`config.mk`:
```
export PLATFORM = ihp-sg13g2
export DESIGN_NAME = seq_alu_flat
export DESIGN_NICKNAME = d
export VERILOG_FILES = /design/src/rtl/seq_alu_pkg.sv /design/src/rtl/seq_alu_if.sv /design/src/rtl/seq_alu_btn_debounce.sv /design/src/rtl/seq_alu.sv /design/src/flat_wrapper.sv
export SDC_FILE = /design/constraint.sdc
export NUM_CORES = 1
export LEC_CHECK = 0
export ABC_AREA = 1
export BUFFER_PORTS_ARGS = -buffer_cell sg13g2_buf_4
export CORE_UTILIZATION = 61
export DETAILED_ROUTE_END_ITERATION = 16
export GPL_TIMING_DRIVEN = 0
export HOLD_SLACK_MARGIN = 0.03
export PLACE_DENSITY_LB_ADDON = 0.12
export SLEW_MARGIN = 40
export SYNTH_ARGS = -nofsm -noshare
export SYNTH_HDL_FRONTEND = slang
export SYNTH_SLANG_ARGS = --single-unit
```
`constraint.sdc`:
```
create_clock -name CLK100MHZ -period 2.7 [get_ports CLK100MHZ]
set_input_delay 0 -clock CLK100MHZ [delete_from_list [all_inputs] [get_ports CLK100MHZ]]
set_output_delay 0 -clock CLK100MHZ [all_outputs]
set_load 0.01 [all_outputs]
```
`src/rtl/seq_alu_pkg.sv`:
```
`default_nettype none
// ============================================================================
//  Module   : seq_alu_pkg
//  Purpose  : Shared types and constants for the sequential switch/button ALU.
//             It holds the operation and FSM state enums, the button priority
//             table and a helper that picks the winning operation when more
//             than one press pulse arrives in the same cycle.
//  Revision : 1.0  - initial release
// ============================================================================
package seq_alu_pkg;

    typedef enum logic [2:0] {
        OP_LO   = 3'd0,   // leading-ones position
        OP_NO   = 3'd1,   // number of ones
        OP_ADD  = 3'd2,
        OP_SUB  = 3'd3,
        OP_MULT = 3'd4
    } op_t;

    typedef enum logic [1:0] {
        S_IDLE = 2'd0,
        S_CALC = 2'd1,
        S_DONE = 2'd2
    } state_t;

    localparam int c_NUM_BTNS = 5;

    // Button vector index -> operation; index 0 is the highest priority.
    // Index order: 0=BTNC, 1=BTNU, 2=BTND, 3=BTNL, 4=BTNR.
    localparam op_t c_BTN_PRIO_OP [c_NUM_BTNS] = '{OP_MULT, OP_LO, OP_NO, OP_ADD, OP_SUB};

    // Lowest set index wins. Scanning from the low-priority end lets each
    // higher-priority hit overwrite the previous choice.
    function automatic op_t pick_op(input logic [c_NUM_BTNS-1:0] press);
        op_t op;
        op = c_BTN_PRIO_OP[c_NUM_BTNS-1];
        for (int i = c_NUM_BTNS - 1; i >= 0; i--) begin
            if (press[i]) begin
                op = c_BTN_PRIO_OP[i];
            end
        end
        return op;
    endfunction

endpackage
`default_nettype wire

```
`src/rtl/seq_alu_if.sv`:
```
`default_nettype none
// ============================================================================
//  Module   : seq_alu_if
//  Purpose  : Board-side bus of the sequential ALU: switch operands, the five
//             push buttons, the LED result and the BUSY flag.
//  Ports    : master - board/stimulus side (drives SW and buttons)
//             slave  - ALU side (drives LED and BUSY)
//  Revision : 1.0  - initial release
// ============================================================================
interface seq_alu_if #(
    parameter int BITS = 16
);
    logic [BITS-1:0] SW;
    logic            BTNC;
    logic            BTNU;
    logic            BTND;
    logic            BTNL;
    logic            BTNR;
    logic [BITS-1:0] LED;
    logic            BUSY;

    modport master (
        output SW, BTNC, BTNU, BTND, BTNL, BTNR,
        input  LED, BUSY
    );

    modport slave (
        input  SW, BTNC, BTNU, BTND, BTNL, BTNR,
        output LED, BUSY
    );
endinterface
`default_nettype wire

```
`src/rtl/seq_alu_btn_debounce.sv`:
```
`default_nettype none
// ============================================================================
//  Module   : btn_debounce
//  Purpose  : Front end for one push button: 2-flop synchroniser, debounce
//             counter and rising-edge detector producing a 1-cycle press pulse.
//  Ports    : clk      in  clock
//             rst_n    in  asynchronous active-low reset
//             btn_i    in  raw asynchronous button level
//             press_o  out 1-cycle pulse on a debounced press
//  Revision : 1.0  - initial release
// ============================================================================
module btn_debounce #(
    parameter int DB_CYCLES = 500000
) (
    input  logic clk,
    input  logic rst_n,
    input  logic btn_i,
    output logic press_o
);
    localparam int c_CNT_W = (DB_CYCLES > 1) ? $clog2(DB_CYCLES) : 1;

    logic               sync1_q;
    logic               sync2_q;
    logic               stable_q;
    logic               stable_d;
    logic               stable_prev_q;
    logic [c_CNT_W-1:0] cnt_q;
    logic [c_CNT_W-1:0] cnt_d;

    always_ff @(posedge clk or negedge rst_n) begin
        if (!rst_n) begin
            sync1_q       <= 1'b0;
            sync2_q       <= 1'b0;
            stable_q      <= 1'b0;
            stable_prev_q <= 1'b0;
            cnt_q         <= '0;
        end else begin
            sync1_q       <= btn_i;
            sync2_q       <= sync1_q;
            stable_q      <= stable_d;
            stable_prev_q <= stable_q;
            cnt_q         <= cnt_d;
        end
    end

    // The counter only runs while the synchronised level disagrees with the
    // accepted level; a single agreeing cycle restarts the qualification.
    always_comb begin
        cnt_d    = '0;
        stable_d = stable_q;
        if (sync2_q != stable_q) begin
            if (cnt_q == c_CNT_W'(DB_CYCLES - 1)) begin
                stable_d = sync2_q;
            end else begin
                cnt_d = cnt_q + 1'b1;
            end
        end
    end

    assign press_o = stable_q & ~stable_prev_q;

endmodule
`default_nettype wire

```
`src/rtl/seq_alu.sv`:
```
`default_nettype none
// ============================================================================
//  Module   : seq_alu
//  Purpose  : Clocked switch/button ALU. Debounced button presses latch the
//             switch operands and start a multi-cycle operation; the result
//             is registered onto LED and BUSY flags the operation in flight.
//  Ports    : CLK100MHZ   in  system clock
//             CPU_RESETN  in  asynchronous active-low reset
//             bus (slave) SW/BTN* in, LED/BUSY out (see seq_alu_if)
//  Revision : 1.0  - initial release
// ============================================================================
module seq_alu
    import seq_alu_pkg::*;
#(
    parameter int BITS      = 16,
    parameter int DB_CYCLES = 500000
) (
    input  logic       CLK100MHZ,
    input  logic       CPU_RESETN,
    seq_alu_if.slave   bus
);
    localparam int HALF    = BITS / 2;
    localparam int c_CNT_W = $clog2(BITS) + 1;

    logic [c_NUM_BTNS-1:0] btn_raw;
    logic [c_NUM_BTNS-1:0] press;

    state_t             state_q, state_d;
    op_t                op_q, op_d;
    logic [c_CNT_W-1:0] cnt_q, cnt_d;
    logic [c_CNT_W-1:0] last_cnt;
    logic [BITS-1:0]    opnd_q, opnd_d;    // captured SW, kept intact
    logic [BITS-1:0]    shift_q, shift_d;  // captured SW, consumed LSB first
    logic [BITS-1:0]    mcand_q, mcand_d;  // sign-extended A, shifted left
    logic [BITS-1:0]    acc_q, acc_d;
    logic [BITS-1:0]    led_q, led_d;
    logic [BITS-1:0]    a_ext;
    logic [BITS-1:0]    b_ext;

    // Index order must match c_BTN_PRIO_OP.
    assign btn_raw = {bus.BTNR, bus.BTNL, bus.BTND, bus.BTNU, bus.BTNC};

    generate
        for (genvar i = 0; i < c_NUM_BTNS; i++) begin : g_btn
            btn_debounce #(
                .DB_CYCLES (DB_CYCLES)
            ) u_db (
                .clk     (CLK100MHZ),
                .rst_n   (CPU_RESETN),
                .btn_i   (btn_raw[i]),
                .press_o (press[i])
            );
        end
    endgenerate

    assign a_ext = {{HALF{opnd_q[BITS-1]}}, opnd_q[BITS-1:HALF]};
    assign b_ext = {{HALF{opnd_q[HALF-1]}}, opnd_q[HALF-1:0]};

    // Index of the final iteration for the running operation.
    always_comb begin
        last_cnt = '0;
        case (op_q)
            OP_LO, OP_NO: last_cnt = c_CNT_W'(BITS - 1);
            OP_MULT:      last_cnt = c_CNT_W'(HALF - 1);
            default:      last_cnt = '0;
        endcase
    end

    always_ff @(posedge CLK100MHZ or negedge CPU_RESETN) begin
        if (!CPU_RESETN) begin
            state_q <= S_IDLE;
            op_q    <= OP_LO;
            cnt_q   <= '0;
            opnd_q  <= '0;
            shift_q <= '0;
            mcand_q <= '0;
            acc_q   <= '0;
            led_q   <= '0;
        end else begin
            state_q <= state_d;
            op_q    <= op_d;
            cnt_q   <= cnt_d;
            opnd_q  <= opnd_d;
            shift_q <= shift_d;
            mcand_q <= mcand_d;
            acc_q   <= acc_d;
            led_q   <= led_d;
        end
    end

    always_comb begin
        state_d = state_q;
        op_d    = op_q;
        cnt_d   = cnt_q;
        opnd_d  = opnd_q;
        shift_d = shift_q;
        mcand_d = mcand_q;
        acc_d   = acc_q;
        led_d   = led_q;

        case (state_q)
            S_IDLE: begin
                // Presses are only sampled here, so pulses while busy are lost.
                if (|press) begin
                    opnd_d  = bus.SW;
                    shift_d = bus.SW;
                    mcand_d = {{HALF{bus.SW[BITS-1]}}, bus.SW[BITS-1:HALF]};
                    acc_d   = '0;
                    cnt_d   = '0;
                    op_d    = pick_op(press);
                    state_d = S_CALC;
                end
            end

            S_CALC: begin
                case (op_q)
                    // Ascending scan: the last set bit seen is the highest.
                    OP_LO:   if (shift_q[0]) acc_d = BITS'(cnt_q) + BITS'(1);
                    OP_NO:   acc_d = acc_q + BITS'(shift_q[0]);
                    OP_ADD:  acc_d = a_ext + b_ext;
                    OP_SUB:  acc_d = a_ext - b_ext;
                    // B's MSB carries negative weight in two's complement.
                    OP_MULT: if (shift_q[0]) acc_d = (cnt_q == last_cnt) ? acc_q - mcand_q
                                                                          : acc_q + mcand_q;
                    default: acc_d = acc_q;
                endcase
                shift_d = shift_q >> 1;
                mcand_d = mcand_q << 1;
                cnt_d   = cnt_q + 1'b1;
                if (cnt_q == last_cnt) begin
                    state_d = S_DONE;
                end
            end

            S_DONE: begin
                led_d   = acc_q;
                state_d = S_IDLE;
            end

            default: state_d = S_IDLE;
        endcase
    end

    assign bus.LED  = led_q;
    assign bus.BUSY = (state_q != S_IDLE);

endmodule
`default_nettype wire

```
`src/flat_wrapper.sv`:
```
// flat-port wrapper written by rule: the top's interface ports become plain ports
module seq_alu_flat import seq_alu_pkg::*;
#(
    parameter int BITS      = 16,
    parameter int DB_CYCLES = 500000
)
  (CLK100MHZ, CPU_RESETN, bus_SW, bus_BTNC, bus_BTNU, bus_BTND, bus_BTNL, bus_BTNR, bus_LED, bus_BUSY);
  seq_alu_if #(.BITS(BITS)) bus_i ();
  input  logic CLK100MHZ;
  input  logic CPU_RESETN;
  input wire logic [$bits(bus_i.SW)-1:0] bus_SW;
  input wire logic [$bits(bus_i.BTNC)-1:0] bus_BTNC;
  input wire logic [$bits(bus_i.BTNU)-1:0] bus_BTNU;
  input wire logic [$bits(bus_i.BTND)-1:0] bus_BTND;
  input wire logic [$bits(bus_i.BTNL)-1:0] bus_BTNL;
  input wire logic [$bits(bus_i.BTNR)-1:0] bus_BTNR;
  output wire logic [$bits(bus_i.LED)-1:0] bus_LED;
  output wire logic [$bits(bus_i.BUSY)-1:0] bus_BUSY;
  assign bus_i.SW = bus_SW;
  assign bus_i.BTNC = bus_BTNC;
  assign bus_i.BTNU = bus_BTNU;
  assign bus_i.BTND = bus_BTND;
  assign bus_i.BTNL = bus_BTNL;
  assign bus_i.BTNR = bus_BTNR;
  assign bus_LED = bus_i.LED;
  assign bus_BUSY = bus_i.BUSY;
  seq_alu #(.BITS(BITS), .DB_CYCLES(DB_CYCLES)) u_core (.CLK100MHZ(CLK100MHZ), .CPU_RESETN(CPU_RESETN), .bus(bus_i));
endmodule
```
`ihp-sg13g2_excerpts/config.mk`:
```
# From ihp-sg13g2/config.mk (excerpt)
# The design's config.mk overrides what is set with ?=.
export DONT_USE_CELLS += \
sg13g2_lgcp_1 \
sg13g2_sighold \
sg13g2_slgcp_1 \
sg13g2_dfrbp_2
export IO_PLACER_V ?= Metal2
export IO_PLACER_H ?= Metal3
export MIN_ROUTING_LAYER    ?= Metal2
export MAX_ROUTING_LAYER    ?= Metal5
```
`ihp-sg13g2_excerpts/tech.lef`:
```
# From ihp-sg13g2/lef/sg13g2_tech.lef (excerpt)
LAYER Metal2
  TYPE ROUTING ;
  DIRECTION VERTICAL ;
  PITCH 0.48 ;
  WIDTH 0.20 ;
END Metal2
LAYER Metal3
  TYPE ROUTING ;
  DIRECTION HORIZONTAL ;
  PITCH 0.42 ;
  WIDTH 0.20 ;
END Metal3
LAYER Metal4
  TYPE ROUTING ;
  DIRECTION VERTICAL ;
  PITCH 0.48 ;
  WIDTH 0.20 ;
END Metal4
LAYER Metal5
  TYPE ROUTING ;
  DIRECTION HORIZONTAL ;
  PITCH 0.42 ;
  WIDTH 0.20 ;
END Metal5
# From ihp-sg13g2/lef/sg13g2_stdcell.lef (excerpt)
SITE CoreSite
  CLASS CORE ;
  SIZE 0.48 BY 3.78 ;
END CoreSite
```
`ihp-sg13g2_excerpts/setRC.tcl`:
```
# From ihp-sg13g2/setRC.tcl (excerpt)
# Resistance in kohm and capacitance in pF, per um of wire. Final timing uses extracted values instead.
set_layer_rc -layer Metal2 -resistance 2.53519E-03 -capacitance 1.69121E-04
set_layer_rc -layer Metal3 -resistance 1.54329E-03 -capacitance 1.82832E-04
set_layer_rc -layer Metal4 -resistance 6.31424E-04 -capacitance 1.66454E-04
set_layer_rc -layer Metal5 -resistance 6.84051E-04 -capacitance 8.57431E-05
set_wire_rc -signal -resistance 2.07259E-03 -capacitance 1.73072E-04
set_wire_rc -clock -resistance 2.48603E-03 -capacitance 1.44812E-04
```
`ihp-sg13g2_excerpts/cells.lib`:
```
/* An excerpt, not the whole library; the values are those that the flow read. Cells: for some kinds
   of gate, the type with the most total area after synthesis of the first run. Some cells of the
   worst setup path after layout of the first run are included. Delay tables are given for some arcs
   of that path, cut to the rows and columns near its slews and loads. Where several tables fit an
   arc's edges, the slowest sets its delay; tables that set no delay on this path are left out.
   Other cells, attributes and tables are omitted. */
/* ihp-sg13g2/lib/sg13g2_stdcell_typ_1p20V_25C.lib */
library (sg13g2_stdcell_typ_1p20V_25C) {
  delay_model : table_lookup;
  capacitive_load_unit (1,pf);
  leakage_power_unit : "1pW";
  time_unit : "1ns";
  voltage_unit : "1V";
  nom_temperature : 25;
  nom_voltage : 1.2;
  operating_conditions (sg13g2_stdcell_typ_1p20V_25C) {
    process : 1;
    temperature : 25;
    voltage : 1.2;
  }
  lu_table_template (TIMING_DELAY_7x7ds1) {
    variable_1 : input_net_transition;
    variable_2 : total_output_net_capacitance;
  }
  cell (sg13g2_buf_16) {
    area : 45.36;
    pin (X) {
      direction : "output";
      function : "A";
      timing () {
        related_pin : "A";
        timing_sense : positive_unate;
        timing_type : combinational;
        cell_rise (TIMING_DELAY_7x7ds1) {
          index_1 ("0.0186, 0.0966");
          index_2 ("0.001, 0.3744, 0.624");
          values ( \
            "0.0559696, 0.129942, 0.174003", \
            "0.09361, 0.168776, 0.212744" \
          );
        }
      }
    }
    pin (A) {
      direction : "input";
      capacitance : 0.0170499;
    }
  }
  cell (sg13g2_dfrbpq_1) {
    area : 48.9888;
    cell_leakage_power : 510.516;
    pin (Q) {
      direction : "output";
      function : "IQ";
      timing () {
        related_pin : "CLK";
        timing_sense : non_unate;
        timing_type : rising_edge;
        cell_fall (TIMING_DELAY_7x7ds1) {
          index_1 ("0.0186, 0.0966, 0.174");
          index_2 ("0.001, 0.0234, 0.039");
          values ( \
            "0.154285, 0.209118, 0.243731", \
            "0.191894, 0.246853, 0.281603", \
            "0.217177, 0.272107, 0.306819" \
          );
        }
      }
    }
    pin (CLK) {
      direction : "input";
      capacitance : 0.00276968;
    }
    pin (D) {
      direction : "input";
      capacitance : 0.00141962;
    }
    pin (RESET_B) {
      direction : "input";
      capacitance : 0.00508666;
    }
    ff (IQ,IQN) {
      clear : "RESET_B'";
      clocked_on : "CLK";
      next_state : "D";
    }
  }
  cell (sg13g2_inv_1) {
    area : 5.4432;
    cell_leakage_power : 63.0032;
    pin (Y) {
      direction : "output";
      function : "!(A)";
    }
    pin (A) {
      direction : "input";
      capacitance : 0.00286745;
    }
  }
  cell (sg13g2_nand2_1) {
    area : 7.2576;
    cell_leakage_power : 81.2456;
    pin (Y) {
      direction : "output";
      function : "!(A*B)";
    }
    pin (A) {
      direction : "input";
      capacitance : 0.00288593;
    }
    pin (B) {
      direction : "input";
      capacitance : 0.00297812;
    }
  }
  cell (sg13g2_nand2_2) {
    area : 10.8864;
    pin (Y) {
      direction : "output";
      function : "!(A*B)";
      timing () {
        related_pin : "A";
        timing_sense : negative_unate;
        timing_type : combinational;
        cell_rise (TIMING_DELAY_7x7ds1) {
          index_1 ("0.0186, 0.0966, 0.174, 0.3294");
          index_2 ("0.001, 0.0468, 0.078");
          values ( \
            "0.0204448, 0.0866931, 0.130066", \
            "0.0389719, 0.129352, 0.17423", \
            "0.0479238, 0.162963, 0.213153", \
            "0.0586559, 0.215349, 0.278572" \
          );
        }
      }
    }
    pin (A) {
      direction : "input";
      capacitance : 0.00559162;
    }
    pin (B) {
      direction : "input";
      capacitance : 0.00571313;
    }
  }
  cell (sg13g2_nor2_1) {
    area : 7.2576;
    cell_leakage_power : 82.9235;
    pin (Y) {
      direction : "output";
      function : "!(A+B)";
    }
    pin (A) {
      direction : "input";
      capacitance : 0.00304068;
    }
    pin (B) {
      direction : "input";
      capacitance : 0.00291906;
    }
  }
  cell (sg13g2_nor2_2) {
    area : 10.8864;
    pin (Y) {
      direction : "output";
      function : "!(A+B)";
      timing () {
        related_pin : "B";
        timing_sense : negative_unate;
        timing_type : combinational;
        cell_fall (TIMING_DELAY_7x7ds1) {
          index_1 ("0.0186, 0.0966, 0.174, 0.3294");
          index_2 ("0.001, 0.0234");
          values ( \
            "0.0197571, 0.0476104", \
            "0.0386333, 0.0870498", \
            "0.0485818, 0.112864", \
            "0.060578, 0.150354" \
          );
        }
      }
    }
    pin (A) {
      direction : "input";
      capacitance : 0.00580332;
    }
    pin (B) {
      direction : "input";
      capacitance : 0.00560432;
    }
  }
  cell (sg13g2_o21ai_1) {
    area : 9.072;
    cell_leakage_power : 126.64;
    pin (Y) {
      direction : "output";
      function : "!((A1+A2)*B1)";
    }
    pin (A1) {
      direction : "input";
      capacitance : 0.00337155;
    }
    pin (A2) {
      direction : "input";
      capacitance : 0.0033406;
    }
    pin (B1) {
      direction : "input";
      capacitance : 0.00320963;
    }
  }
  cell (sg13g2_xnor2_1) {
    area : 14.5152;
    pin (Y) {
      direction : "output";
      function : "!(A^B)";
      timing () {
        related_pin : "B";
        timing_sense : positive_unate;
        timing_type : combinational;
        when : "A";
        cell_fall (TIMING_DELAY_7x7ds1) {
          index_1 ("0.0186, 0.0966");
          index_2 ("0.001, 0.0234");
          values ( \
            "0.0719399, 0.16319", \
            "0.103958, 0.197621" \
          );
        }
      }
    }
    pin (A) {
      direction : "input";
      capacitance : 0.00562179;
    }
    pin (B) {
      direction : "input";
      capacitance : 0.00508831;
    }
  }
}
```
After elaboration in Yosys (flattened, before gate mapping). Cells that the tools add are included.

Input port bits: 23. Output and inout port bits: 17. Word-level logic and storage cells: 122. Flip-flop bits (word level): 205.

Add/sub/neg operators: 12. Equal/unequal tests: 22. Bitwise logic cells: 10. Multiplexer cells: 30. Reduce and logical (&&, ||, !) cells: 15.

Operators by type and width (number): 19-bit two-way mux (10); 16-bit two-way mux (6); 16-bit case mux with 2 select lines (3); 19-bit by 1-bit adder with 19-bit output (second input constant) (5); 19-bit == test (second input constant) (5); 16-bit case mux with 5 select lines (1); 16-bit by 1-bit adder with 16-bit output (1); 16-bit adder (1); 2-bit AND reduction (8); 16-bit subtractor (1); 5-bit case mux with 2 select lines (1); 8-bit by 8-bit adder with 9-bit output (1); 8-bit by 8-bit subtractor with 9-bit output (1); 2-bit two-way mux (4); 4-bit case mux with 2 select lines (1); 5-bit by 1-bit adder with 6-bit output (second input constant) (1); 3-bit by 2-bit == test with 1-bit output (second input constant) (2); 3-bit by 2-bit != test with 1-bit output (second input constant) (2); 6-bit != test (second input constant) (1); 5-bit by 1-bit adder with 5-bit output (second input constant) (1); 1-bit bitwise AND (5); 5-bit by 4-bit == test with 1-bit output (1); 5-bit two-way mux (1); 1-bit != test (5); other kinds (15) (21).

Logic depth before layout (Yosys ltp). Gate-level depths: netlist of the first run.

Depth after elaboration: 8. Mapped depth: 33. Gate-level depth less buffers: 32.

By module. A second synthesis of the first run with hierarchy kept.

Cells, all modules: 1256. Area, all modules: 19016.7 um^2.

Modules (own cells, without submodules): seq_alu (cells an instance 721, times used 1, area each 9763.2 um^2, seq. area each 4409.0 um^2); btn_debounce (cells an instance 107, times used 5, area each 1850.7 um^2, seq. area each 1126.7 um^2).

Worst setup path after synthesis of the first run. Ideal clock, no wire load.

Kind: flip-flop to flip-flop. Start point: register u_core.op_q[1]. End point: register u_core.acc_q[14]. Required time: 2.583 ns. Library setup time: 0.117 ns. Setup slack: 0.465 ns. Buffers on the path: 1. Stages on the path, launching flop included: 33. Data arrival time: 2.119 ns. Period minus slack after synthesis: 2.235 ns. Cells stage by stage: dfrbpq_1 > buf_8 > nor2_2 > nand2_1 > nand2_2 > nor2_2 > nand2_2 > nand2_2 > xnor2_1 > nand2_1 > nand2_2 > xnor2_1 > o21ai_1 > nand2_2 > nand2_2 > nand2_2 > nand3_1 > nand3_1 > nand2_2 > nand2_2 > nand2_2 > nand2_2 > nand2_2 > nand3_1 > nand2_2 > nand3_1 > nand2_2 > nand3_1 > nand2_2 > nand2_2 > nand2_2 > nand2_2 > nand2_2.

Longest elaborated chain between the ends: 8. Elaborated cells between the ends (all ways): 16. Classes of those cells: eq/ne (8); mux (5); reduce/logical (3).

RTL lines: start, declared (RTL line seq_alu.sv:29) `op_t op_q, op_d;`; start signal, assigned (RTL line seq_alu.sv:81) `op_q <= op_d;`; 3-bit by 1-bit == test with 1-bit output / 3-bit logical NOT (equally long branches) (RTL line seq_alu.sv:62, seq_alu.sv:116); 2-bit OR reduction (RTL line seq_alu.sv:62) `case (op_q)`; 4-bit case mux with 2 select lines (RTL line seq_alu.sv:62); 5-bit by 4-bit == test with 1-bit output (RTL line seq_alu.sv:123) `OP_MULT: if (shift_q[0]) acc_d = (cnt_q == last_cnt) ? acc_q - mcand_q`; 16-bit two-way mux (2 in series) (RTL line seq_alu.sv:123); 16-bit case mux with 5 select lines (RTL line seq_alu.sv:116) `case (op_q)`; 16-bit case mux with 2 select lines (RTL line seq_alu.sv:101) `case (state_q)`; end signal, assigned (RTL line seq_alu.sv:77) `acc_q <= '0;`; end signal, assigned (RTL line seq_alu.sv:86) `acc_q <= acc_d;`; end, declared (RTL line seq_alu.sv:35) `logic [BITS-1:0] acc_q, acc_d;`.

Parallel ways exist; a longest one is shown, timed or not. The select of a mux whose other input is x is not followed. A chain may end at the register's enable or synchronous reset.

Worst setup path in the final report of the first run. Ends and elaborated chain as after synthesis.

Use of the excerpt's cells after synthesis of the first run.
Instances and area: dfrbpq_1 (number 205, area of all instances 10042.7 um^2); nand2_1 (number 206, area of all instances 1495.1 um^2); nor2_1 (number 164, area of all instances 1190.2 um^2); o21ai_1 (number 101, area of all instances 916.3 um^2); inv_1 (number 162, area of all instances 881.8 um^2); xnor2_1 (number 26, area of all instances 377.4 um^2); nand2_2 (number 33, area of all instances 359.3 um^2); nor2_2 (number 4, area of all instances 43.5 um^2); other types (21) (number 334, area of all instances 3280.2 um^2); all cells (number 1235, area of all instances 18586.4 um^2).

Worst setup path after layout of the first run, arc by arc. With extracted wires. A load is pins plus wire; the timer also models wire resistance, so a delay can differ from the table's value at that load.

Kind: flip-flop to flip-flop. Clock arrival at the launching flip-flop: 0.2943 ns.

Arcs: dfrbpq_1 (timing arc CLK->Q, edges rise->fall, input wire delay 0.0000 ns, input slew 0.0264 ns, load capacitance 0.0091 pF, cell delay 0.1778 ns); buf_8 (timing arc A->X, edges fall->fall, input wire delay 0.0001 ns, input slew 0.0366 ns, load capacitance 0.0348 pF, cell delay 0.0834 ns); nor2_2 (timing arc B->Y, edges fall->rise, input wire delay 0.0008 ns, input slew 0.0282 ns, load capacitance 0.0310 pF, cell delay 0.1255 ns); nor2_2 (timing arc B->Y, edges rise->fall, input wire delay 0.0002 ns, input slew 0.1421 ns, load capacitance 0.0098 pF, cell delay 0.0670 ns); nand2_2 (timing arc A->Y, edges fall->rise, input wire delay 0.0002 ns, input slew 0.0440 ns, load capacitance 0.0066 pF, cell delay 0.0356 ns); nand2_2 (timing arc B->Y, edges rise->fall, input wire delay 0.0000 ns, input slew 0.0301 ns, load capacitance 0.0066 pF, cell delay 0.0494 ns); nand2_2 (timing arc B->Y, edges fall->rise, input wire delay 0.0001 ns, input slew 0.0339 ns, load capacitance 0.0308 pF, cell delay 0.0743 ns); buf_8 (timing arc A->X, edges rise->rise, input wire delay 0.0007 ns, input slew 0.0754 ns, load capacitance 0.0242 pF, cell delay 0.0925 ns); buf_16 (timing arc A->X, edges rise->rise, input wire delay 0.0005 ns, input slew 0.0276 ns, load capacitance 0.0209 pF, cell delay 0.0642 ns); buf_1 (timing arc A->X, edges rise->rise, input wire delay 0.0001 ns, input slew 0.0196 ns, load capacitance 0.0085 pF, cell delay 0.0722 ns); nand2_1 (timing arc A->Y, edges rise->fall, input wire delay 0.0001 ns, input slew 0.0433 ns, load capacitance 0.0057 pF, cell delay 0.0585 ns); xnor2_1 (timing arc B->Y, edges fall->fall, input wire delay 0.0000 ns, input slew 0.0471 ns, load capacitance 0.0044 pF, cell delay 0.0975 ns); (+8 left out); nand2_2 (timing arc A->Y, edges rise->fall, input wire delay 0.0001 ns, input slew 0.0483 ns, load capacitance 0.0129 pF, cell delay 0.0639 ns); nand2_2 (timing arc A->Y, edges fall->rise, input wire delay 0.0002 ns, input slew 0.0531 ns, load capacitance 0.0079 pF, cell delay 0.0403 ns); nand3_1 (timing arc A->Y, edges rise->fall, input wire delay 0.0001 ns, input slew 0.0319 ns, load capacitance 0.0093 pF, cell delay 0.0997 ns); nand2_2 (timing arc A->Y, edges fall->rise, input wire delay 0.0001 ns, input slew 0.1006 ns, load capacitance 0.0075 pF, cell delay 0.0524 ns); nand3_1 (timing arc A->Y, edges rise->fall, input wire delay 0.0000 ns, input slew 0.0403 ns, load capacitance 0.0121 pF, cell delay 0.1202 ns); nand2_2 (timing arc A->Y, edges fall->rise, input wire delay 0.0001 ns, input slew 0.1210 ns, load capacitance 0.0116 pF, cell delay 0.0645 ns); nand3_1 (timing arc A->Y, edges rise->fall, input wire delay 0.0001 ns, input slew 0.0503 ns, load capacitance 0.0059 pF, cell delay 0.0851 ns); nand2_2 (timing arc A->Y, edges fall->rise, input wire delay 0.0000 ns, input slew 0.0747 ns, load capacitance 0.0100 pF, cell delay 0.0501 ns); nand2_2 (timing arc A->Y, edges rise->fall, input wire delay 0.0002 ns, input slew 0.0395 ns, load capacitance 0.0073 pF, cell delay 0.0480 ns); nand2_2 (timing arc A->Y, edges fall->rise, input wire delay 0.0001 ns, input slew 0.0541 ns, load capacitance 0.0061 pF, cell delay 0.0374 ns); nand2_2 (timing arc A->Y, edges rise->fall, input wire delay 0.0000 ns, input slew 0.0319 ns, load capacitance 0.0078 pF, cell delay 0.0468 ns); nand2_2 (timing arc A->Y, edges fall->rise, input wire delay 0.0001 ns, input slew 0.0558 ns, load capacitance 0.0021 pF, cell delay 0.0312 ns).

Data arrival time: 2.8054 ns. Required time: 2.8882 ns. Setup slack: 0.0828 ns.

==> results of run 1 <==
==> final timing paths <==
kind / to / from / slack (ns) / depth (start not counted)
worst max register to register: u_core.acc_q[14] / u_core.op_q[1] / 0.08 / 31
max in group asynchronous: u_core.g_btn[4].u_db.cnt_q[6] / CPU_RESETN / 1.76 / 6
worst max-delay path: u_core.acc_q[14] / u_core.op_q[1] / 0.08 / 31
worst min-delay path: u_core.g_btn[2].u_db.sync1_q / bus_BTND / 0.17 / 2
min in group asynchronous: u_core.opnd_q[9] / CPU_RESETN / 0.23 / 3
worst min register to register: u_core.g_btn[4].u_db.sync2_q / u_core.g_btn[4].u_db.sync1_q / 0.19 / 0
==> registers in the layout (all words and copies together) (netlist names) <==
| signal | flops |
|---|---|
| u_core.state_q | 2 |
| u_core.g_btn.u_db.cnt_q | 95 |
| u_core.cnt_q | 5 |
| u_core.op_q | 3 |
| u_core.g_btn.u_db.stable_q | 5 |
| u_core.g_btn.u_db.sync1_q | 5 |
| u_core.opnd_q | 16 |
| u_core.acc_q | 16 |
| u_core.mcand_q | 16 |
| u_core.g_btn.u_db.sync2_q | 5 |
| u_core.bus.LED | 16 |
| u_core.shift_q | 16 |
| u_core.g_btn.u_db.stable_prev_q | 5 |
==> placed cells by master, fill, tap and decap left out, types with 9 or more instances in the layout <==
master           n
dlygate4sd3_1   21
a21oi_1         52
nand2b_1        21
nor2_1         161
xnor2_1         26
dfrbpq_1       204
inv_1          162
nand3_1         51
xor2_1          14
buf_4           43
nand2_1        203
nor4_1           9
o21ai_1        101
nand2_2         36
buf_8            9
buf_1          107
nor3_1          93
buf_16          29
nand4_1          9
nor2b_1         16
==> power breakdown <==
part,total [mW],switching [mW],internal (mW)
registers,4.03,0.00711,4.03
clock network,2.52,0.863,1.66
logic,0.127,0.0761,0.0508
==> cell families (layout without fill, tap and decap cells) <==
family / after synthesis / after routing / share of synthesized area [%]
and+or+nand+nor: 617 / 617 / 27.17
muxes: 7 / 7 / 0.6833
AOI/OAI and AO/OA: 167 / 167 / 8.365
DFF: 205 / 205 / 54.03
buffers and inverters: 199 / 376 / 6.628
xor gates and xnor gates: 40 / 40 / 3.124
==> metal layers <==
layer	vias up	global-route usage, %	share of wire, %
Metal3	191	15.25	43
Metal4	12	0.1001	4.0
Metal2	3758	23.71	52
Metal1	4472	-	-
Metal5	-	0	0.23
==> worst reg2reg max path: cells and delay by family (launching register included) <==
kind	cells	stage delay, ns
simple gates	24	1.61
buf+inv	4	0.30
xor+xnor	2	0.28
flops	1	0.18
compound gates	1	0.14
==> through the flow <==
stage	hold WS, ns	setup slack [ns]
after floorplan	0.03223	0.4649
after global placement	0.09175	0.1718
after detailed placement	0.09178	-0.02253
after CTS	0.1483	0.003829
after global routing	0.1469	-0.1447
final	0.1712	0.08275
==> cell type report <==
type	instances	area, um2	share of cell area (%)
Sequential cell	205	10040	46.54
Multi-Input combinational cell	831	7345	34.03
Timing Repair Buffer	143	1550	7.179
Clock buffer	34	1412	6.541
Inverter	167	921.7	4.271
Buffer	32	310.3	1.438
==> repair_timing <==
item	in CTS	in global routing
hold buffers	21	0
setup endpoints to repair	1	7
setup buffers	1	19
gates resized for setup	0	13
pin swaps	1	12
hold endpoints to repair	44	0
==> results.json, run 1 <==
{
  "fin_skew_ns": 0.01056,
  "track_usage_pct": 9.537,
  "cts.sinks": 205,
  "total_power_mw": 6.683,
  "tap_cells": 0,
  "min_period_ns": 2.617,
  "dr_wl_metal3_um": 13990,
  "cpPeakStageDelay_ns": 0.18,
  "setup_viol": 0,
  "drc_errors": 0,
  "worst_setup_path_end_kind": "flip-flop",
  "fin_area_mm2": 0.02158,
  "crit_type": "flip-flop to flip-flop",
  "grt_overflow_total": 0,
  "tightest_slew_ns": 0.4010,
  "dieHeight_um": 209.6,
  "path_buf_inv": 4,
  "vdd_drop_max_v": 0.008008,
  "fmax_ghz": 0.3821,
  "rsz0062_at_grt": "yes",
  "drive_gt1_share_pct": 9.561,
  "syn_avg_cell_area_um2": 15.05,
  "antenna_found_initial": 0,
  "yosysMostFrequentCell": "nand2_1",
  "first_pass_iters": 5,
  "slew_headroom_pct": 84.01,
  "ctsRootBufferMaster": "buf_8",
  "synthTopCellsByArea": "dfrbpq_1 (54%), nand2_1 (8.0%), nor2_1 (6.4%)",
  "clk_latency_ns": 0.30,
  "nets": 1434,
  "syn_area_mm2": 0.01859,
  "clkTransAtPathRegs_ns": 0.03,
  "diodes": 0,
  "cp-start-kind": "flip-flop",
  "slowest_stage": "dfrbpq_1",
  "drv_cap": 0,
  "io_pins": 40,
  "initial_utilization_pct": 62.71,
  "dp_hpwl_um": 23860,
  "placed_cells": 1337,
  "critical-path-top-delay-family": "simple AND/OR/NAND/NOR gates",
  "synth_ff_type": "dfrbpq_1",
  "hp-class": "input pin to flip-flop",
  "core-area_mm2": 0.02964,
  "synth_area_leader_cell": "dfrbpq_1",
  "rows": 45,
  "wl_metal2_um": 16890,
  "utilization_pct": 72.82,
  "die_area_mm2": 0.04391,
  "cts_buffer_depth": 3,
  "ys.warnings.count": 1,
  "hold_violations": 0,
  "die_w_um": 209.6,
  "viasPerCell": 5.972,
  "p_leak_nw": 651.1,
  "crit_fanout": 5,
  "placed_cell_area_mm2": 0.01961,
  "post-route-period-util_pct": 96.94,
  "grt_pass1_wl_um": 51250,
  "drv_fanout": 0,
  "metal4_wirelength_um": 1281,
  "drt-total-wl_um": 32240,
  "h-tree-depth": 2,
  "wl_per_cell_um": 22.83,
  "cpMostUsedCell": "nand2_2",
  "cts_made_buffers": 31,
  "fillCellCount": 1309,
  "io_buffers": 39,
  "crit_required_ns": 2.89,
  "via_count": 8433,
  "synth_cell_types": 29,
  "cts_tree": "done",
  "grt_max_degree": 9,
  "synth-seq-area-share_pct": 54.03,
  "final_cells": 1412,
  "syn2layout_area_growth_pct": 16.12,
  "status": "completed",
  "drtAntennaViolNets": 0,
  "first_iter_violations": 449,
  "gp_congestion": 0.4901,
  "grt_pass1_vias": 8503,
  "final_max_slew_viol_count": 0,
  "cp.arrival_ns": 2.81,
  "tns_ns": 0,
  "syn_inst": 1235,
  "synth_seq_cells": 205,
  "pwr_density_cell_mw_per_mm2": 309.7,
  "synthDominantCellAreaShare_pct": 54.03,
  "netlist_top_cells_count": "nand2_1 (206), dfrbpq_1 (205), nor2_1 (164)",
  "synth_fp_nets": 1258
}
Power figures use the tool's default switching activity.
==> inputs of run 2 (changes only) <==
--- a/config.mk
+++ b/config.mk
@@ -6,12 +6,13 @@
 export NUM_CORES = 1
 export LEC_CHECK = 0
 export ABC_AREA = 1
-export BUFFER_PORTS_ARGS = -buffer_cell sg13g2_buf_4
-export CORE_UTILIZATION = 61
+export BUFFER_PORTS_ARGS = -buffer_cell sg13g2_buf_2
+export CORE_UTILIZATION = 48
 export DETAILED_ROUTE_END_ITERATION = 16
 export GPL_TIMING_DRIVEN = 0
 export HOLD_SLACK_MARGIN = 0.03
 export PLACE_DENSITY_LB_ADDON = 0.12
+export REMOVE_ABC_BUFFERS = 1
 export SLEW_MARGIN = 40
 export SYNTH_ARGS = -nofsm -noshare
 export SYNTH_HDL_FRONTEND = slang
==> run 2 against run 1 <==
Net effect: sequential power about the same; sequential share of layout area increased by 0.66 points; clock skew increased by 0.0038 ns; total power increased by 0.24%; maximum frequency increased by 0.70%; non-clock buffer count increased by 3; register-to-register slack improved by 0.02 ns; critical path type unchanged; largest cell class unchanged; highest routed layer unchanged.
==> results.json, run 2 (synthesis results as in run 1) <==
{
  "status": "completed",
  "antenna_found_initial": 0,
  "syn2layout_area_growth_pct": 14.57,
  "dr_wl_metal3_um": 14080,
  "cpMostUsedCell": "nand2_2",
  "clk_latency_ns": 0.31,
  "hold_violations": 0,
  "pwr-share-seq_pct": 60.2,
  "clockPowerShare_pct": 38.0,
  "worst_setup_path_end_kind": "flip-flop",
  "drv_cap": 0,
  "p_comb_share_pct": 1.8,
  "dieHeight_um": 231.8,
  "post-route-period-util_pct": 96.26,
  "slowest_stage": "dfrbpq_2",
  "pre_cts_slack_ns": -0.07974,
  "hp-class": "input pin to flip-flop",
  "crit_required_ns": 2.88,
  "placed_cells": 1325,
  "p_sw_share_pct": 14.46,
  "drv_fanout": 0,
  "cts_tree": "done",
  "cp-start-kind": "flip-flop",
  "tns_ns": 0,
  "top_register": "u_core.g_btn.u_db.cnt_q",
  "setup_viol": 0,
  "io_buffers": 39,
  "first_iter_violations": 375,
  "r2r_slack_ns": 0.10,
  "nets": 1437,
  "drtAntennaViolNets": 0,
  "h-tree-depth": 2,
  "crit_fanout": 4,
  "pwr_density_cell_mw_per_mm2": 314.6,
  "clkTransAtPathRegs_ns": 0.03,
  "io_pins": 40,
  "min_period_ns": 2.599,
  "final_cells": 1415,
  "die_area_mm2": 0.05372,
  "largest_register_ffs": 95,
  "grt_pass1_vias": 8304,
  "viasPerCell": 5.824,
  "drive_gt1_share_pct": 9.258,
  "final_common_cell": "nand2_1",
  "grt_pass1_wl_um": 49730,
  "slew_headroom_pct": 81.34,
  "drt-total-wl_um": 31130,
  "fmax_ghz": 0.3848,
  "wl_per_cell_um": 22.00,
  "cpPeakStageDelay_ns": 0.20,
  "die_w_um": 231.8,
  "cp.arrival_ns": 2.77,
  "rsz0062_at_grt": "yes",
  "p_leak_nw": 1164,
  "cts_buffer_depth": 3,
  "dp_hpwl_um": 22910,
  "final_max_slew_viol_count": 0,
  "metal4_wirelength_um": 449,
  "gp_congestion": 0.4676,
  "rows": 51,
  "grt_overflow_total": 0,
  "crit_type": "flip-flop to flip-flop",
  "utilization_pct": 56.27,
  "tap_cells": 0,
  "drc_errors": 0,
  "grt_max_degree": 9,
  "p_switching_mw": 0.9688,
  "p_int_mw": 5.729,
  "final_cell_mix": "nand2_1 (203), dfrbpq_1 (200), nor2_1 (163)",
  "fin_hold_ws_ns": 0.1586,
  "via_count": 8241,
  "track_usage_pct": 7.518,
  "first_pass_iters": 4,
  "vdd_drop_max_v": 0.009160,
  "core-area_mm2": 0.03785,
  "wl_metal2_um": 16600,
  "cts_made_buffers": 31,
  "tightest_slew_ns": 0.4679,
  "cts.sinks": 205,
  "fin_skew_ns": 0.01435,
  "initial_utilization_pct": 49.11,
  "top_layer_used": "Metal5",
  "setup_slack_ns": 0.1011,
  "ctsRootBufferMaster": "buf_8",
  "diodes": 0
}
==> run 2: per-stage QoR <==
step | power (mW) | area, um2
after global placement | 4.175 | 18630
final | 6.699 | 21300
after detailed placement | 4.169 | 19230
after CTS | 6.729 | 21000
after floorplan | 4.091 | 18280
after global routing | 6.846 | 21300
==> run 2: final timing paths <==
path	startpoint	end	cells after the start
setup / recovery	u_core.cnt_q[1]	u_core.acc_q[8]	31
min in group asynchronous	CPU_RESETN	u_core.opnd_q[15]	3
max in group asynchronous	CPU_RESETN	u_core.g_btn[2].u_db.sync2_q	6
hold / removal	bus_BTNC	u_core.g_btn[0].u_db.sync1_q	2
hold reg to reg	u_core.g_btn[2].u_db.sync1_q	u_core.g_btn[2].u_db.sync2_q	0
setup reg to reg	u_core.cnt_q[1]	u_core.acc_q[8]	31
==> run 2: area by class of cell <==
cell class	instances	area [um2]
inverter	167	923.5
timing repair buffer	178	1577
clock buffer	34	1412
multi-input combinational	831	7332
sequential	205	10050
fill	2025	16550
==> run 2: what timing repair did <==
| action | in CTS | in global routing |
|---|---|---|
| resized for setup | 2 | 14 |
| pin swaps | 1 | 10 |
| endpoints found under the setup margin | 2 | 5 |
| hold endpoints to repair | 44 | 0 |
| setup buffers | 1 | 36 |
| hold buffers | 21 | 0 |
==> run 2: power by group through the flow <==
stage | Clock, mW | Sequential (mW) | Combinational (mW)
2_1_floorplan | 0 | 4.07 | 0.0247
3_3_place_gp | 0 | 4.09 | 0.0848
3_5_place_dp | 0 | 4.07 | 0.104
4_1_cts | 2.57 | 4.03 | 0.124
5_1_grt | 2.68 | 4.03 | 0.136
6_report | 2.55 | 4.03 | 0.121
==> run 2: critical path, delay by kind of cell (launching register included) <==
family,cells,cell delay (ns)
and+or+nand+nor,18,1.21
xor gates and xnor gates,2,0.22
DFF,1,0.20
buffers and inverters,8,0.57
AOI/OAI and AO/OA,3,0.28
==> run 2: per-layer routing <==
metal / vias up / track usage, %
Metal5: - / 0
Metal4: 2 / 0
Metal3: 115 / 12.48
Metal2: 3641 / 18.17
Metal1: 4483 / -
==> inputs of run 3 (changes only) <==
--- a/config.mk
+++ b/config.mk
@@ -12,7 +12,9 @@
 export GPL_TIMING_DRIVEN = 0
 export HOLD_SLACK_MARGIN = 0.03
 export PLACE_DENSITY_LB_ADDON = 0.12
+export RECOVER_POWER = 50
 export REMOVE_ABC_BUFFERS = 1
+export SKIP_CTS_REPAIR_TIMING = 1
 export SLEW_MARGIN = 40
 export SYNTH_ARGS = -nofsm -noshare
 export SYNTH_HDL_FRONTEND = slang
==> run 3 against run 2 <==
Net effect: die area unchanged; maximum frequency shrank 0.75%; clock-buffer cell count stayed put; sequential cell count is the same; wire length fell by 0.54%; design area decreased by 0.14%; largest cell class unchanged; largest power group unchanged; highest routed layer is now Metal4.
==> results.json, run 3 (synthesis results as in run 1) <==
{
  "p_sw_share_pct": 14.46,
  "p_comb_share_pct": 1.8,
  "final_common_cell": "nand2_1",
  "fin_hold_ws_ns": 0.1588,
  "rows": 51,
  "nets": 1437,
  "hold_violations": 0,
  "p_int_mw": 5.729,
  "h-tree-depth": 2,
  "top_register": "u_core.g_btn.u_db.cnt_q",
  "drt-total-wl_um": 30960,
  "r2r_slack_ns": 0.08,
  "fin_area_mm2": 0.02127,
  "cp-start-kind": "flip-flop",
  "grt_overflow_total": 0,
  "wl_per_cell_um": 21.88,
  "cpPeakStageDelay_ns": 0.20,
  "die_w_um": 231.8,
  "grt_pass1_wl_um": 49180,
  "crit_type": "flip-flop to flip-flop",
  "fin_skew_ns": 0.01544,
  "initial_utilization_pct": 49.11,
  "use_metal4_pct": 0,
  "dr_wl_metal3_um": 14070,
  "syn2layout_area_growth_pct": 14.42,
  "cp.depth": 31,
  "post-route-period-util_pct": 96.98,
  "fmax_ghz": 0.3819,
  "diodes": 0,
  "first_iter_violations": 390,
  "min_period_ns": 2.619,
  "clkTransAtPathRegs_ns": 0.03,
  "critical-path-top-delay-family": "simple AND/OR/NAND/NOR gates",
  "status": "completed",
  "io_buffers": 39,
  "use_metal3_pct": 12.45,
  "final_cell_mix": "nand2_1 (203), dfrbpq_1 (200), nor2_1 (163)",
  "die_area_mm2": 0.05372,
  "largest_register_ffs": 95,
  "dp_hpwl_um": 22910,
  "setup_viol": 0,
  "drive_gt1_share_pct": 8.127,
  "cts_tree": "done",
  "io_pins": 40,
  "viasPerCell": 5.802,
  "antenna_found_initial": 0,
  "tightest_slew_ns": 0.4466,
  "worst_setup_path_end_kind": "flip-flop",
  "use_metal2_pct": 17.86,
  "drv_fanout": 0,
  "clockPowerShare_pct": 38.0,
  "ctsRootBufferMaster": "buf_8",
  "endpoint": "u_core.acc_q[8]",
  "cts.sinks": 205,
  "cp-startpoint": "u_core.cnt_q[1]",
  "pre_cts_slack_ns": -0.07974,
  "slew_headroom_pct": 82.19,
  "dieHeight_um": 231.8,
  "pwr-share-seq_pct": 60.2,
  "placed_cell_area_mm2": 0.01923,
  "r2r-start": "u_core.cnt_q[1]",
  "crit_fanout": 4,
  "p_switching_mw": 0.9685,
  "cts_buffer_depth": 3,
  "clk_latency_ns": 0.31,
  "pwr_density_cell_mw_per_mm2": 315.0,
  "setup_slack_ns": 0.08148,
  "crit_required_ns": 2.88,
  "grt_max_degree": 9,
  "cpMostUsedCell": "nand2_2",
  "path_buf_inv": 8,
  "p_leak_nw": 1162,
  "track_usage_pct": 7.443,
  "cp.arrival_ns": 2.79,
  "drc_errors": 0,
  "gp_congestion": 0.4676,
  "drtAntennaViolNets": 0,
  "vdd_drop_max_v": 0.009160,
  "tap_cells": 0,
  "core-area_mm2": 0.03785,
  "regToRegEndpoint": "u_core.acc_q[8]",
  "first_pass_iters": 4,
  "via_count": 8210,
  "wl_metal2_um": 16360,
  "hp-class": "input pin to flip-flop",
  "grt_pass1_vias": 8220,
  "busiest_layer": "Metal2",
  "drv_cap": 0,
  "slowest_stage": "dfrbpq_2",
  "rsz0062_at_grt": "yes",
  "final_max_slew_viol_count": 0,
  "metal4_wirelength_um": 533,
  "cts_made_buffers": 31,
  "rr_worst_depth": 31
}
-- run 3: cell count changes in the layout (fill, tap and decap cells not counted) --
cell / before / now
buf_1: 116 / 132
buf_2: 39 / 23
-- run 3: worst min-delay path by stage --
stage,end,from,cells after the start
2_1_floorplan,u_core.g_btn[0].u_db.sync1_q,bus_BTNC,0
3_3_place_gp,u_core.g_btn[0].u_db.sync1_q,bus_BTNC,1
3_5_place_dp,u_core.g_btn[1].u_db.sync1_q,bus_BTNU,1
4_1_cts,u_core.g_btn[4].u_db.sync1_q,bus_BTNR,1
5_1_grt,u_core.g_btn[3].u_db.sync1_q,bus_BTNL,2
6_report,u_core.g_btn[0].u_db.sync1_q,bus_BTNC,2
-- run 3: area by class of cell --
cell class | count | area [um2]
Timing Repair Buffer | 178 | 1548
Inverter | 167 | 923.5
Multi-Input combinational cell | 831 | 7332
Sequential cell | 205 | 10050
Fill cell | 2038 | 16580
Clock buffer | 34 | 1412
-- run 3: power by group through the flow --
stage,clock network [mW],logic [mW],registers (mW)
after global placement,0,0.0848,4.09
after CTS,2.57,0.105,4.03
after floorplan,0,0.0247,4.07
final,2.55,0.120,4.03
after global routing,2.68,0.136,4.03
after detailed placement,0,0.104,4.07
-- run 3: layer usage --
metal | share of wire, % | vias to the layer above
Metal4 | 1.7 | 0
Metal2 | 53 | 3619
Metal5 | 0 | -
Metal1 | - | 4481
Metal3 | 45 | 110
-- run 3: per-stage QoR --
| stage | power [mW] | utilization, % | instances | setup TNS (ns) |
|---|---|---|---|---|
| final | 6.699 | 56.19 | 1415 | 0 |
| after global routing | 6.844 | 56.19 | 1415 | -0.6267 |
| after CTS | 6.711 | 54.55 | 1359 | -0.1684 |
| after detailed placement | 4.169 | 50.82 | 1325 | -0.1236 |
| after global placement | 4.175 | 49.23 | 1242 | -49.68 |
| after floorplan | 4.091 | - | 1203 | 0 |
